**config.mk**
```make
export PLATFORM = ihp-sg13g2
export DESIGN_NAME = ib_pc_sequencer
export DESIGN_NICKNAME = d
export VERILOG_FILES = /design/src/rtl/ib_pc_pkg.sv /design/src/rtl/ib_ras.sv /design/src/rtl/ib_pc_sequencer.sv
export SDC_FILE = /design/constraint.sdc
export NUM_CORES = 1
export LEC_CHECK = 0
export BUFFER_PORTS_ARGS = -buffer_cell sg13g2_buf_2
export CAP_MARGIN = 10
export CORE_MARGIN = 35
export CORE_UTILIZATION = 46
export CTS_BUF_LIST = sg13g2_buf_4 sg13g2_buf_8 sg13g2_buf_16
export DETAILED_ROUTE_END_ITERATION = 8
export PLACE_DENSITY = 0.77
export SYNTH_ARGS = -nofsm -noshare
export SYNTH_HDL_FRONTEND = slang
export SYNTH_SLANG_ARGS = --single-unit
```
**constraint.sdc**
```tcl
create_clock -name clk -period 2.4 [get_ports clk]
set_clock_uncertainty 0.05 [all_clocks]
set_input_delay 0.48 -clock clk [delete_from_list [all_inputs] [get_ports clk]]
set_output_delay 0.48 -clock clk [all_outputs]
set_load 0.005 [all_outputs]
```
**src/rtl/ib_pc_pkg.sv**
```systemverilog
// Shared definitions for the instruction-fetch PC sequencer.
// Holds the opcode encoding used by both the control unit and the sequencer.
// No logic; the package only provides types and constants.
package ib_pc_pkg;

  localparam int PC_OP_W = 3;

  // The encoding is fixed because the control unit drives these raw codes.
  // Codes 5..7 are reserved and execute as OP_SEQ.
  typedef enum logic [PC_OP_W-1:0] {
    OP_SEQ  = 3'd0,
    OP_BR   = 3'd1,
    OP_JMP  = 3'd2,
    OP_CALL = 3'd3,
    OP_RET  = 3'd4
  } pc_op_t;

endpackage : ib_pc_pkg

```
**src/rtl/ib_ras.sv**
```systemverilog
// Return-address stack: a circular LIFO that overwrites its oldest entry on overflow.
// Latency: push/pop take effect at the clock edge; top/full/empty reflect it the next cycle.
// Backpressure: none. Overflow and underflow are reported through one-cycle ovf/unf pulses.
//
// Ports:
//   clk, rst_n       clock and asynchronous active-low reset
//   push, push_data  store push_data as the new top (wins over pop if both are high)
//   pop              discard the top entry; flags unf if the stack is empty
//   top              current top entry (valid only when empty=0)
//   full, empty      registered occupancy flags
//   ovf, unf         registered one-cycle event pulses
module ib_ras #(
  parameter int AWIDTH    = 6,
  parameter int RAS_DEPTH = 4
) (
  input  logic              clk,
  input  logic              rst_n,
  input  logic              push,
  input  logic              pop,
  input  logic [AWIDTH-1:0] push_data,
  output logic [AWIDTH-1:0] top,
  output logic              full,
  output logic              empty,
  output logic              ovf,
  output logic              unf
);

  localparam int PW = (RAS_DEPTH > 1) ? $clog2(RAS_DEPTH) : 1;
  localparam int CW = PW + 1;

  logic [AWIDTH-1:0] mem_q [RAS_DEPTH];
  logic [AWIDTH-1:0] mem_d [RAS_DEPTH];
  logic [PW-1:0]     wptr_q, wptr_d;
  logic [CW-1:0]     cnt_q, cnt_d;
  logic              full_q, full_d;
  logic              empty_q, empty_d;
  logic              ovf_q, ovf_d;
  logic              unf_q, unf_d;

  always_comb begin
    mem_d  = mem_q;
    wptr_d = wptr_q;
    cnt_d  = cnt_q;
    ovf_d  = 1'b0;
    unf_d  = 1'b0;

    if (push) begin
      // The write pointer always advances; on a full stack the slot it lands
      // on is the oldest entry, so the circular buffer drops it implicitly.
      mem_d[wptr_q] = push_data;
      wptr_d        = wptr_q + PW'(1);
      if (full_q) begin
        ovf_d = 1'b1;
      end else begin
        cnt_d = cnt_q + CW'(1);
      end
    end else if (pop) begin
      if (empty_q) begin
        unf_d = 1'b1;
      end else begin
        wptr_d = wptr_q - PW'(1);
        cnt_d  = cnt_q - CW'(1);
      end
    end

    full_d  = (cnt_d == CW'(RAS_DEPTH));
    empty_d = (cnt_d == '0);
  end

  always_ff @(posedge clk or negedge rst_n) begin
    if (!rst_n) begin
      for (int i = 0; i < RAS_DEPTH; i++) begin
        mem_q[i] <= '0;
      end
      wptr_q  <= '0;
      cnt_q   <= '0;
      full_q  <= 1'b0;
      empty_q <= 1'b1;
      ovf_q   <= 1'b0;
      unf_q   <= 1'b0;
    end else begin
      mem_q   <= mem_d;
      wptr_q  <= wptr_d;
      cnt_q   <= cnt_d;
      full_q  <= full_d;
      empty_q <= empty_d;
      ovf_q   <= ovf_d;
      unf_q   <= unf_d;
    end
  end

  // Most recent entry sits just below the write pointer.
  assign top   = mem_q[wptr_q - PW'(1)];
  assign full  = full_q;
  assign empty = empty_q;
  assign ovf   = ovf_q;
  assign unf   = unf_q;

endmodule : ib_ras

```
**src/rtl/ib_pc_sequencer.sv**
```systemverilog
// Registered program counter with sequential step, relative branch, jump, call and return.
// Latency: 1 cycle from the op sampled at a rising edge to the new value on pc.
// Backpressure: en=0 stalls; pc and the return-address stack hold and no flags pulse.
//
// Ports:
//   clk, rst_n            clock and asynchronous active-low reset
//   en                    advance enable
//   op, br_taken          operation code and branch condition
//   target, offset        absolute destination and signed branch displacement
//   pc                    registered current PC
//   ras_full, ras_empty   return-address stack occupancy
//   ras_ovf, ras_unf      one-cycle overflow/underflow pulses
module ib_pc_sequencer
  import ib_pc_pkg::*;
#(
  parameter int AWIDTH    = 6,
  parameter int STEP      = 1,
  parameter int RESET_PC  = 0,
  parameter int RAS_DEPTH = 4
) (
  input  logic               clk,
  input  logic               rst_n,
  input  logic               en,
  input  logic [PC_OP_W-1:0] op,
  input  logic               br_taken,
  input  logic [AWIDTH-1:0]  target,
  input  logic [AWIDTH-1:0]  offset,
  output logic [AWIDTH-1:0]  pc,
  output logic               ras_full,
  output logic               ras_empty,
  output logic               ras_ovf,
  output logic               ras_unf
);

  logic [AWIDTH-1:0] pc_q, pc_d;
  logic [AWIDTH-1:0] seq;
  logic [AWIDTH-1:0] ras_top;
  logic              ras_push;
  logic              ras_pop;
  pc_op_t            op_e;

  assign op_e     = pc_op_t'(op);
  assign seq      = pc_q + AWIDTH'(STEP);
  assign ras_push = en && (op_e == OP_CALL);
  assign ras_pop  = en && (op_e == OP_RET);

  ib_ras #(
    .AWIDTH    (AWIDTH),
    .RAS_DEPTH (RAS_DEPTH)
  ) u_ras (
    .clk       (clk),
    .rst_n     (rst_n),
    .push      (ras_push),
    .pop       (ras_pop),
    .push_data (seq),
    .top       (ras_top),
    .full      (ras_full),
    .empty     (ras_empty),
    .ovf       (ras_ovf),
    .unf       (ras_unf)
  );

  always_comb begin
    pc_d = pc_q;
    if (en) begin
      case (op_e)
        // Offset is two's complement at AWIDTH, so an unsigned add at the
        // same width gives the signed result modulo 2^AWIDTH.
        OP_BR:   pc_d = br_taken ? (pc_q + offset) : seq;
        OP_JMP:  pc_d = target;
        OP_CALL: pc_d = target;
        OP_RET:  pc_d = ras_empty ? seq : ras_top;
        default: pc_d = seq;
      endcase
    end
  end

  always_ff @(posedge clk or negedge rst_n) begin
    if (!rst_n) begin
      pc_q <= AWIDTH'(RESET_PC);
    end else begin
      pc_q <= pc_d;
    end
  end

  assign pc = pc_q;

endmodule : ib_pc_sequencer
```
Yosys cells after proc, flatten, opt, wreduce, memory -nomap -nowiden
Index checks and enable logic that the tools add are counted.
Widths: inputs -> output; s select.
{ "op_classes": {"shifts": 0, "eq_ne": 6, "mux": 21, "n_bitwise": 2, "reduce_logical": 7, "div_mod_pow": 0, "mul": 0, "order_cmp": 3, "addsub": 6} }
{ "op_table": {"columns": ["operator", "count"], "rows": [
  ["$mux 6", 5],
  ["$bwmux 24", 1],
  ["$pmux 6 s3", 1],
  ["$bmux 6 s2", 1],
  ["$demux 6 s2", 1],
  ["$mux 3", 4],
  ["$add 6x1->6 const B", 1],
  ["$add 6x6->6", 1],
  ["$eq 3x2->1 const B", 2],
  ["$eq 3x3->1 const B", 2],
  ["$ge 3x3->1 const B", 2],
  ["$mux 2", 3],
  ["$not 2->3", 2],
  ["$mux 1", 5],
  ["$add 3x1->3 const B", 1],
  ["$eq 3x1->1 const B", 1],
  ["$logic_and 1x1->1", 3],
  ["$logic_not 3->1", 1],
  ["$lt 3x1->1 const B", 1],
  ["$sub 3x1->3 const B", 1],
  ["$add 2x1->2 const B", 1],
  ["$ne 2x2->1 const B", 1],
  ["$reduce_and 2->1", 1],
  ["$reduce_bool 2->1", 1],
  ["other kinds (2)", 2]
]} }
{ "word_totals": {"register_bits": 39, "romBits": 0, "mem_count": 0, "out_inout_bits": 10, "input_bits": 19, "wordCells": 56, "ramBits": 0, "latchBits": 0} }

Depth between registers and ports, before layout
Gate-level depths: netlist of run 1.
{ "logic_depth": {"word_depth": 7, "mapped_depth": 7, "depth_no_buf": 6} }

Modules after synthesis
A second synthesis of run 1 with hierarchy kept.
{ "hier_totals": {"hier_cells": 217, "area_unflattened_um2": 4178.1} }
{ "modules_own_cells": {"columns": ["mod", "instances", "cells_each", "area_each_um2"], "rows": [
  ["ib_ras", 1, 104, 2794.1],
  ["ib_pc_sequencer", 1, 113, 1384.0]
]} }

Worst setup path before layout of run 1
Ideal clock, no wire load.
{ "synth_timing": {"kind": "in2reg", "start": "input op[1]", "end": "register u_ras.mem_q[11] (netlist bit)", "setup_slack_ns": 0.996, "arrival_ns": 1.231, "cell_stages": 4, "path_cell_list": "nor2b_2 -> nand3_1 -> nor3_2 -> mux2_2"} }
{ "synth_between": {"elab_chain_len": 2} }
{ "synth_lines": {"columns": ["item", "line_no", "rtl"], "rows": [
  ["start, declared", "ib_pc_sequencer.sv:24", "input logic [PC_OP_W-1:0] op,"],
  ["$eq 3x2->1", "ib_pc_sequencer.sv:44", "assign ras_push = en && (op_e == OP_CALL);"],
  ["$logic_and 1x1->1", "ib_pc_sequencer.sv:44", null],
  ["end signal, assigned", "ib_ras.sv:82", "mem_q <= mem_d;"],
  ["end, declared", "ib_ras.sv:31", "logic [AWIDTH-1:0] mem_q [RAS_DEPTH];"]
]} }
No other way between the ends.
A chain may end at the register's enable or synchronous reset.

Worst setup path in the final report of run 1
{ "layout_timing": {"start": "register pc_q[2] (netlist: pc[2])", "end": "register pc_q[5] (netlist: pc[5])"} }
{ "layout_between": {"elab_chain_len": 3} }
{ "layout_lines": {"columns": ["item", "line_no", "rtl"], "rows": [
  ["start, declared", "ib_pc_sequencer.sv:35", "logic [AWIDTH-1:0] pc_q, pc_d;"],
  ["start signal, assigned", "ib_pc_sequencer.sv:80", "pc_q <= AWIDTH'(RESET_PC);"],
  ["start signal, assigned", "ib_pc_sequencer.sv:82", "pc_q <= pc_d;"],
  ["$add 6x1->6 / $add 6x6->6 (equally long branches)", "ib_pc_sequencer.sv:43, ib_pc_sequencer.sv:69", null],
  ["$mux 6, on equally long branches", "ib_pc_sequencer.sv:69, ib_pc_sequencer.sv:72", null],
  ["$pmux 6 s3 *", "ib_pc_sequencer.sv:66", "case (op_e)"]
]} }
Mark *: on every way between the ends. The rest lies on a longest branch, timed or not.

==> flow_summary.json, run 1 <==
{
  "status": "finished clean",
  "synth_area_leaders": "dfrbpq_1 47%, mux2_1 9.4%, mux4_1 5.6%, xnor2_1 3.6%, nand2_1 3.4%",
  "cellPowerDensity_nw_per_um2": 517,
  "fin_area_um2": 4490,
  "power.ir.vdd_worst_mv": 3.28,
  "cts_setup_buffers": 0,
  "setup_ws_ns": 0.931,
  "place.detailed.hpwl_um": 6100,
  "setup_viol_count_final": 0,
  "synthCells": 221,
  "die_height_um": 164,
  "grt_pass1_vias": 1780,
  "final_antenna_net_count": 0,
  "synth.yosys.warnings": 1,
  "clk-insertion-delay-late_ns": 0.23,
  "totalWireLength_um": 7710,
  "core-area_um2": 8530,
  "final.setup.tns_ns": 0,
  "crit_path_start_kind": "register",
  "cts_tree": "done",
  "dpl_worst_slack_ns": 0.712,
  "endpoint_kind": "register",
  "worst_slew_margin_rel_pct": 84.9,
  "timing.max_cap.violations": 0,
  "max_freq_ghz": 0.681,
  "worst_path_arrival_time_ns": 1.53,
  "area.growth.synth_to_final_pct": 10.1,
  "synth_area_per_inst_um2": 18.4,
  "synthDominantAreaCellType": "dfrbpq_1",
  "grt_use_total_pct": 3.97,
  "final_core_utilization_pct": 52.6,
  "die_w_um": 164,
  "drtPass1Iterations": 4,
  "synth_top_area_share_pct": 46.9,
  "finalWorstPathRequiredPeriod_ns": 1.47,
  "finalWeightedCongestion": 0.520,
  "initial_core_util_pct": 47.7,
  "hold_path_class": "reg2reg",
  "layout.cells.most_common": "dfrbpq_1",
  "dieArea_um2": 26900,
  "max_root_sink_buffers": 2,
  "grt_antenna_before_repair": 0,
  "layout_common_cells": "39 x dfrbpq_1, 30 x buf_2, 21 x mux2_1",
  "period_share_pct": 61.2,
  "cts.clk_slew.worst_paths_ns": 0.04,
  "routed_via_density": 6.70,
  "grt-ovfl-total": 0,
  "metal2Wirelength_um": 3980,
  "max_slew.worst_pin.slew_ns": 0.380,
  "max_fanout_violation_count": 0,
  "insertedDiodeCount": 0,
  "path_class": "reg2reg",
  "cells_resized_by_post_cts_repair": 0,
  "rsz_0062_raised_after_global_routing": "no",
  "root_buffer": "buf_4",
  "metal4WireLength_um": 189,
  "post_synth_num_cell_types": 30,
  "num_rows": 24,
  "count_of_unresolved_drc_violations_after_routing": 0,
  "floorplan.io_pins": 29,
  "whs_ns": 0.250,
  "wl_per_cell_um": 29.3,
  "critical_path_peak_fanout": 8,
  "ys_seq_elements": 39,
  "buffer_ports.inserted": 28,
  "synth.yosys.seq_area_share_pct": 46.9,
  "timing.final.hold_violations": 0,
  "cts-hold-fix-buffers": 0,
  "num_vias": 1763,
  "well_tap_count": 0,
  "design.final.nets": 283,
  "cts_inserted_buffers": 9,
  "ctsHtreeMaxLevel": 3,
  "postSynthNetCount": 240,
  "dpl_cell_area_um2": 4350,
  "cp.required_ns": 2.46,
  "metal3WireLength_um": 3550,
  "layout-drive-gt1-share_pct": 18.3,
  "maximum_number_of_pins_on_one_net_before_global_route_repair": 9,
  "p_leak_uw": 0.273,
  "grt_first_pass_wirelength_um": 11700,
  "synthesis.area_um2": 4080,
  "initial_drt_markers": 161,
  "report.final.slew_viol_count": 0,
  "cts.sinks": 39
}
-- power breakdown --
group | switching, uW | internal, uW | total (uW)
sequential | 151 | 1240 | 1390
combinational | 286 | 363 | 649
clock | 143 | 138 | 282
total | 580 | 1740 | 2320
-- worst max-delay path, cell delays in order (launching register included) --
cell and delay (ns):
dfrbpq_1 0.28, nand4_1 0.24, or2_1 0.18, xnor2_1 0.21
a221oi_1 0.20, a21oi_1 0.09, nand3b_1 0.10
-- area by class of cell --
cell class | instances | area [um2]
clock buffer | 9 | 131
fill | 491 | 4050
multi-input combinational | 161 | 2020
timing repair buffer | 40 | 345
clock inverter | 1 | 5.44
sequential | 39 | 1910
inverter | 13 | 70.8
-- metrics by stage --
stage,power (uW),std cells
finish,2320,263
global route,2430,263
CTS,2330,263
detailed placement,2050,253
global placement,2030,253
floorplan,1850,221
-- routing by layer --
layer | global-route usage (%) | up-vias | part of all wire (%)
Metal5 | 0 | - | 0
Metal4 | 0.0335 | 0 | 2.5
Metal3 | 6.65 | 32 | 46
Metal2 | 9.49 | 819 | 52
Metal1 | - | 912 | -
-- flip-flops by register name (all words and copies together) (netlist names) --
| signal | cells |
|---|---|
| pc | 6 |
| u_ras.cnt_q | 3 |
| u_ras.empty | 1 |
| u_ras.full | 1 |
| u_ras.mem_q | 24 |
| u_ras.ovf | 1 |
| u_ras.unf | 1 |
| u_ras.wptr_q | 2 |
-- cells by family after synthesis --
family | after synthesis | synth area share (%)
flip-flops | 39 | 46.9
AND/OR/NAND/NOR | 69 | 15.0
buffers and inverters | 21 | 3.43
XOR/XNOR | 15 | 5.34
AO/OA/AOI/OAI | 45 | 12.0
multiplexers | 32 | 17.4
-- path summary, 6_finish.rpt --
| path | from | end | slack (ns) | depth (start not counted) |
|---|---|---|---|---|
| setup reg to reg | pc[2] | pc[5] | 0.93 | 6 |
| setup / recovery | pc[2] | pc[5] | 0.93 | 6 |
| min in group asynchronous | rst_n | u_ras.mem_q[7] | 0.40 | 1 |
| hold reg to reg | u_ras.mem_q[0] | u_ras.mem_q[0] | 0.25 | 2 |
| hold / removal | u_ras.mem_q[0] | u_ras.mem_q[0] | 0.25 | 2 |
| max in group asynchronous | rst_n | u_ras.cnt_q[2] | 1.33 | 4 |
-- synthesized netlist by cell type --
cell / count
xor2_1: 5
a221oi_1: 5
nor2_2: 1
buf_2: 2
o21ai_1: 8
nor3_1: 2
nand3_1: 5
nor2b_2: 1
and3_1: 1
or2_1: 1
a22oi_1: 9
nand4_1: 2
nor3_2: 2
inv_1: 13
a21oi_1: 13
buf_1: 5
mux2_2: 5
mux2_1: 21
nor4_1: 2
buf_4: 1
nand2_1: 19
nand3b_1: 2
dfrbpq_1: 39
mux4_1: 6
a21o_1: 10
nor2_1: 17
and2_1: 9
nand2b_1: 3
xnor2_1: 10
and4_1: 2
(Power assumes the default switching activity.)
==> run 2, diff against run 1 <==
--- a/config.mk
+++ b/config.mk
@@ -11,7 +11,7 @@
 export CORE_UTILIZATION = 46
 export CTS_BUF_LIST = sg13g2_buf_4 sg13g2_buf_8 sg13g2_buf_16
 export DETAILED_ROUTE_END_ITERATION = 8
-export PLACE_DENSITY = 0.77
+export PLACE_DENSITY = 0.79
 export SYNTH_ARGS = -nofsm -noshare
 export SYNTH_HDL_FRONTEND = slang
 export SYNTH_SLANG_ARGS = --single-unit
==> constraint.sdc (replaced) <==
create_clock -name clk -period 1.3 [get_ports clk]
set_clock_uncertainty 0.05 [all_clocks]
set_input_delay 0.26 -clock clk [delete_from_list [all_inputs] [get_ports clk]]
set_output_delay 0.26 -clock clk [all_outputs]
set_load 0.005 [all_outputs]
==> run 2 against run 1 <==
Core utilization up 2.5 points. Worst setup slack worse by 0.84 ns. Sequential power up 81%. Via count up 6.2%. Largest cell class unchanged. Critical path type unchanged. Count of clock-buffer cells in the layout unchanged. Register-to-register slack worse by 0.84 ns. Maximum frequency up 22%. Non-clock buffer count up 23. Flip-flop and latch count unchanged.
==> flow_summary.json, run 2 (synthesis results as in run 1) <==
{
  "well_tap_count": 0,
  "dieArea_um2": 26900,
  "worst_reg2reg_path_depth": 7,
  "post_layout_nonfiller_instances": 286,
  "cts_inserted_buffers": 9,
  "crit_path_end": "pc[3]",
  "critical_path_depth": 7,
  "floorplan.io_pins": 29,
  "layout.cells.most_common": "dfrbpq_1",
  "max_slew.worst_pin.slew_ns": 0.260,
  "timing.max_cap.violations": 0,
  "buffer_ports.inserted": 28,
  "power.ir.vdd_worst_mv": 7.84,
  "cp.required_ns": 1.36,
  "report.final.slew_viol_count": 0,
  "cellPowerDensity_nw_per_um2": 931,
  "routed_via_density": 6.55,
  "hold_path_class": "in2reg",
  "register_with_the_most_flip_flops": "u_ras.mem_q",
  "worst_slew_margin_rel_pct": 89.6,
  "design_power_total_uw": 4370,
  "drtPass1Iterations": 4,
  "finalWeightedCongestion": 0.516,
  "critPathBufInv": 1,
  "grt_use_total_pct": 4.20,
  "cpMaxStageDelayCell": "dfrbpq_1",
  "max_fanout_violation_count": 0,
  "rsz_0062_raised_after_global_routing": "no",
  "ctsHtreeMaxLevel": 3,
  "cts.sinks": 39,
  "design.final.nets": 306,
  "area.growth.synth_to_final_pct": 15.4,
  "critPathTopFamily": "compound AO/OA/AOI/OAI gates",
  "insertedDiodeCount": 0,
  "grt_first_pass_wirelength_um": 12600,
  "max_root_sink_buffers": 2,
  "num_rows": 24,
  "status": "finished clean",
  "setup_viol_count_final": 0,
  "totalWireLength_um": 8100,
  "maximum_number_of_pins_on_one_net_before_global_route_repair": 9,
  "initial_core_util_pct": 47.7,
  "critPathMaxStageDelay_ns": 0.19,
  "count_of_unresolved_drc_violations_after_routing": 0,
  "path_cells": "buf_4, nand3_1, a21o_1, a21oi_1, xor2_1, a21o_1, a22oi_1",
  "layout_common_cells": "38 x dfrbpq_1, 33 x buf_2, 27 x buf_1",
  "place.detailed.hpwl_um": 6440,
  "timing.final.hold_violations": 0,
  "max_freq_ghz": 0.827,
  "p_leak_uw": 0.266,
  "clk-insertion-delay-late_ns": 0.22,
  "period_share_pct": 93.0,
  "crit_path_start_kind": "register",
  "wl_per_cell_um": 28.3,
  "critPathMostFrequentCell": "a21o_1",
  "layout-drive-gt1-share_pct": 19.2,
  "path_class": "reg2reg",
  "endpoint_kind": "register",
  "num_vias": 1872,
  "worst_path_arrival_time_ns": 1.27,
  "r2r-end": "pc[3]",
  "grt-ovfl-total": 0,
  "final_antenna_net_count": 0,
  "grt_antenna_before_repair": 0,
  "largest_reg_flops": 24,
  "critical_path_peak_fanout": 7,
  "die_height_um": 164,
  "grt_pass1_vias": 1913,
  "finalWorstPathRequiredPeriod_ns": 1.21,
  "r2r_setup_slack_ns": 0.09,
  "cts_tree": "done",
  "cts-hold-fix-buffers": 0,
  "critical_path.startpoint": "pc[0]",
  "core-area_um2": 8530,
  "die_w_um": 164,
  "numPlacedInstances": 275,
  "initial_drt_markers": 74,
  "cts.clk_slew.worst_paths_ns": 0.04,
  "root_buffer": "buf_4",
  "worst_r2r_startpoint": "pc[0]"
}
[run 2: cell count changes in the layout (fill, tap and decap cells not counted), sizes merged]
cell / before / now
buf: 49 / 72
[run 2: metrics by stage]
stage	cell area, um2	setup WS, ns	utilization [%]	setup TNS [ns]	hold slack (ns)
global placement	4550	0.0269	53.3	0	0.228
detailed placement	4550	-0.0170	53.3	-0.0321	0.238
global route	4700	0.00532	55.1	0	0.181
finish	4700	0.0909	55.1	0	0.206
CTS	4680	0.0714	54.9	0	0.188
floorplan	4080	0.0840	-	0	0.212
[run 2: repair_timing]
item / CTS / global route
setup buffers: 0 / 1
endpoints found under the hold margin: 0 / 0
endpoints found under the setup margin: 0 / 2
gates resized for setup: 0 / 3
[run 2: area by class of cell]
| cell class | count | area [um2] |
|---|---|---|
| multi-input cells | 161 | 2020 |
| flip-flops and latches | 39 | 1910 |
| inverters | 13 | 70.8 |
| clock inverters | 1 | 5.44 |
| clock buffers | 9 | 131 |
| repair buffers | 63 | 557 |
| fillers | 461 | 3830 |
[run 2: how the worst min path moves through the flow]
stage / startpoint / to / slack (ns) / cells after the start
2_1_floorplan: u_ras.mem_q[0] / u_ras.mem_q[0] / 0.21 / 2
4_1_cts: op[2] / u_ras.unf / 0.19 / 2
6_report: op[2] / u_ras.unf / 0.21 / 2
3_5_place_dp: u_ras.mem_q[0] / u_ras.mem_q[0] / 0.24 / 2
5_1_grt: op[2] / u_ras.unf / 0.18 / 2
3_3_place_gp: u_ras.mem_q[0] / u_ras.mem_q[0] / 0.23 / 2
[run 2: worst register-to-register path, stage delays in order, from the launching register on]
cell	delay (ns)
dfrbpq_1	0.19
buf_4	0.11
nand3_1	0.12
a21o_1	0.15
a21oi_1	0.10
xor2_1	0.17
a21o_1	0.13
a22oi_1	0.06
[run 2: routing by layer]
layer / GRT usage [%] / routed length, um
Metal5: 0 / 0
Metal4: 0 / 286
Metal2: 10.1 / 4020
Metal3: 7.05 / 3800
[run 2: power breakdown]
group / switching, uW / internal (uW)
registers: 237 / 2290
logic: 601 / 728
clock network: 267 / 256
==> run 3, diff against run 2 <==
--- a/config.mk
+++ b/config.mk
@@ -12,6 +12,7 @@
 export CTS_BUF_LIST = sg13g2_buf_4 sg13g2_buf_8 sg13g2_buf_16
 export DETAILED_ROUTE_END_ITERATION = 8
 export PLACE_DENSITY = 0.79
+export SETUP_SLACK_MARGIN = 0.1
 export SYNTH_ARGS = -nofsm -noshare
 export SYNTH_HDL_FRONTEND = slang
 export SYNTH_SLANG_ARGS = --single-unit
==> run 3 against run 2 <==
Die area did not move. Combinational power rose by 12%. First-iteration DRC count rose by 130%. Worst hold slack got worse by 0.026 ns. Final area rose by 3.6%. Critical path type unchanged. Largest power group unchanged. Core utilization rose by 2.0 points. Critical path depth fell by 1. Count of clock-buffer cells in the layout did not move. Sequential share of layout area fell by 1.3 points. Worst setup slack got worse by 0.031 ns. Via count rose by 5.0%.
==> flow_summary.json, run 3 (synthesis results as in run 1) <==
{
  "routed_via_density": 6.64,
  "final.setup.tns_ns": 0,
  "status": "finished clean",
  "cts.sinks": 39,
  "metal2Wirelength_um": 4110,
  "worst_r2r_startpoint": "pc[1]",
  "initial_drt_markers": 172,
  "num_vias": 1965,
  "metal3WireLength_um": 3870,
  "die_w_um": 164,
  "setup_viol_count_final": 0,
  "cts_inserted_buffers": 9,
  "floorplan.io_pins": 29,
  "grt_antenna_before_repair": 0,
  "rsz_0062_raised_after_global_routing": "yes",
  "finalWeightedCongestion": 0.512,
  "hold_path_class": "in2reg",
  "die_height_um": 164,
  "initial_core_util_pct": 47.7,
  "largest_reg_flops": 24,
  "place.detailed.hpwl_um": 6400,
  "worst_path_arrival_time_ns": 1.30,
  "post_layout_nonfiller_instances": 296,
  "grt_pass1_vias": 1958,
  "report.final.slew_viol_count": 0,
  "cellPowerDensity_nw_per_um2": 930,
  "timing.final.hold_violations": 0,
  "num_rows": 24,
  "r2r_setup_slack_ns": 0.06,
  "final_antenna_net_count": 0,
  "metal4WireLength_um": 463,
  "grt_first_pass_wirelength_um": 12900,
  "area.growth.synth_to_final_pct": 19.5,
  "grt-ovfl-total": 0,
  "clk-insertion-delay-late_ns": 0.23,
  "maximum_number_of_pins_on_one_net_before_global_route_repair": 9,
  "layout.cells.most_common": "buf_2",
  "worst_slew_margin_rel_pct": 91.4,
  "max_root_sink_buffers": 2,
  "cp.required_ns": 1.36,
  "p_leak_uw": 0.258,
  "cts_tree": "done",
  "well_tap_count": 0,
  "insertedDiodeCount": 0,
  "endpoint_kind": "register",
  "wl_per_cell_um": 28.5,
  "cts.clk_slew.worst_paths_ns": 0.04,
  "timing.max_cap.violations": 0,
  "dieArea_um2": 26900,
  "critical_path_peak_fanout": 2,
  "design_power_total_uw": 4530,
  "critical_path.startpoint": "pc[1]",
  "design.final.nets": 316,
  "hp-start": "op[2]",
  "power.ir.vdd_worst_mv": 8.65,
  "finalWorstPathRequiredPeriod_ns": 1.24,
  "period_share_pct": 95.4,
  "ctsHtreeMaxLevel": 3,
  "numPlacedInstances": 276,
  "grt_use_total_pct": 4.34,
  "path_class": "reg2reg",
  "dpl_worst_slack_ns": 0.00829,
  "count_of_unresolved_drc_violations_after_routing": 0,
  "totalWireLength_um": 8440,
  "register_with_the_most_flip_flops": "u_ras.mem_q",
  "layout-drive-gt1-share_pct": 24.0,
  "max_fanout_violation_count": 0,
  "max_freq_ghz": 0.807,
  "core-area_um2": 8530,
  "setup_ws_ns": 0.0602,
  "buffer_ports.inserted": 28,
  "crit_path_start_kind": "register",
  "root_buffer": "buf_4",
  "layout_common_cells": "43 x buf_2, 36 x dfrbpq_1, 23 x buf_1",
  "top_layer_used": "Metal4",
  "drtPass1Iterations": 4,
  "max_slew.worst_pin.slew_ns": 0.215
}
-- run 3: cell types whose count changed in the layout (fill, tap and decap cells not counted), sizes merged --
cell / delta
buf: +10
-- run 3: layout make-up --
class,count,area [um2]
clock buffers,9,131
clock inverters,1,5.44
fillers,465,3670
inverters,13,70.8
multi-input cells,161,2020
flip-flops and latches,39,1920
repair buffers,73,722
-- run 3: power breakdown --
group | internal [uW] | switching, uW
clock network | 256 | 265
logic | 848 | 642
registers | 2290 | 228
-- run 3: path summary, 6_finish.rpt --
path                            cells after the start              to
worst max-delay path                                6           pc[4]
worst min-delay path                                2       u_ras.unf
worst max register to register                      6           pc[4]
worst min register to register                      2  u_ras.mem_q[0]
max in group asynchronous                           3  u_ras.mem_q[0]
min in group asynchronous                           1           pc[5]
-- run 3: critical path: stages, from the launching register on --
cell and delay [ns]:
dfrbpq_1 0.19, nand4_1 0.19, buf_2 0.13, xnor2_1 0.12, a221oi_1 0.22, a21o_1 0.16
a22oi_1 0.06
-- run 3: layer usage --
layer | up-vias | track usage [%]
Metal1 | 976 | -
Metal3 | 81 | 6.81
Metal2 | 908 | 11.0
Metal4 | 0 | 0
Metal5 | - | 0
-- run 3: per-stage QoR --
stage / cell area (um2) / util [%] / hold WS [ns]
after detailed placement: 4610 / 54.0 / 0.244
after CTS: 4810 / 56.4 / 0.168
after global routing: 4870 / 57.1 / 0.156
after floorplan: 4080 / - / 0.212
after global placement: 4610 / 54.0 / 0.241
final: 4870 / 57.1 / 0.180
-- run 3: repair_timing --
item                       in CTS  in global routing
hold buffers                    0                  0
setup buffers                   8                  3
setup endpoints to repair       4                 17
gates resized for setup         1                 10
pin swaps                      10                  8
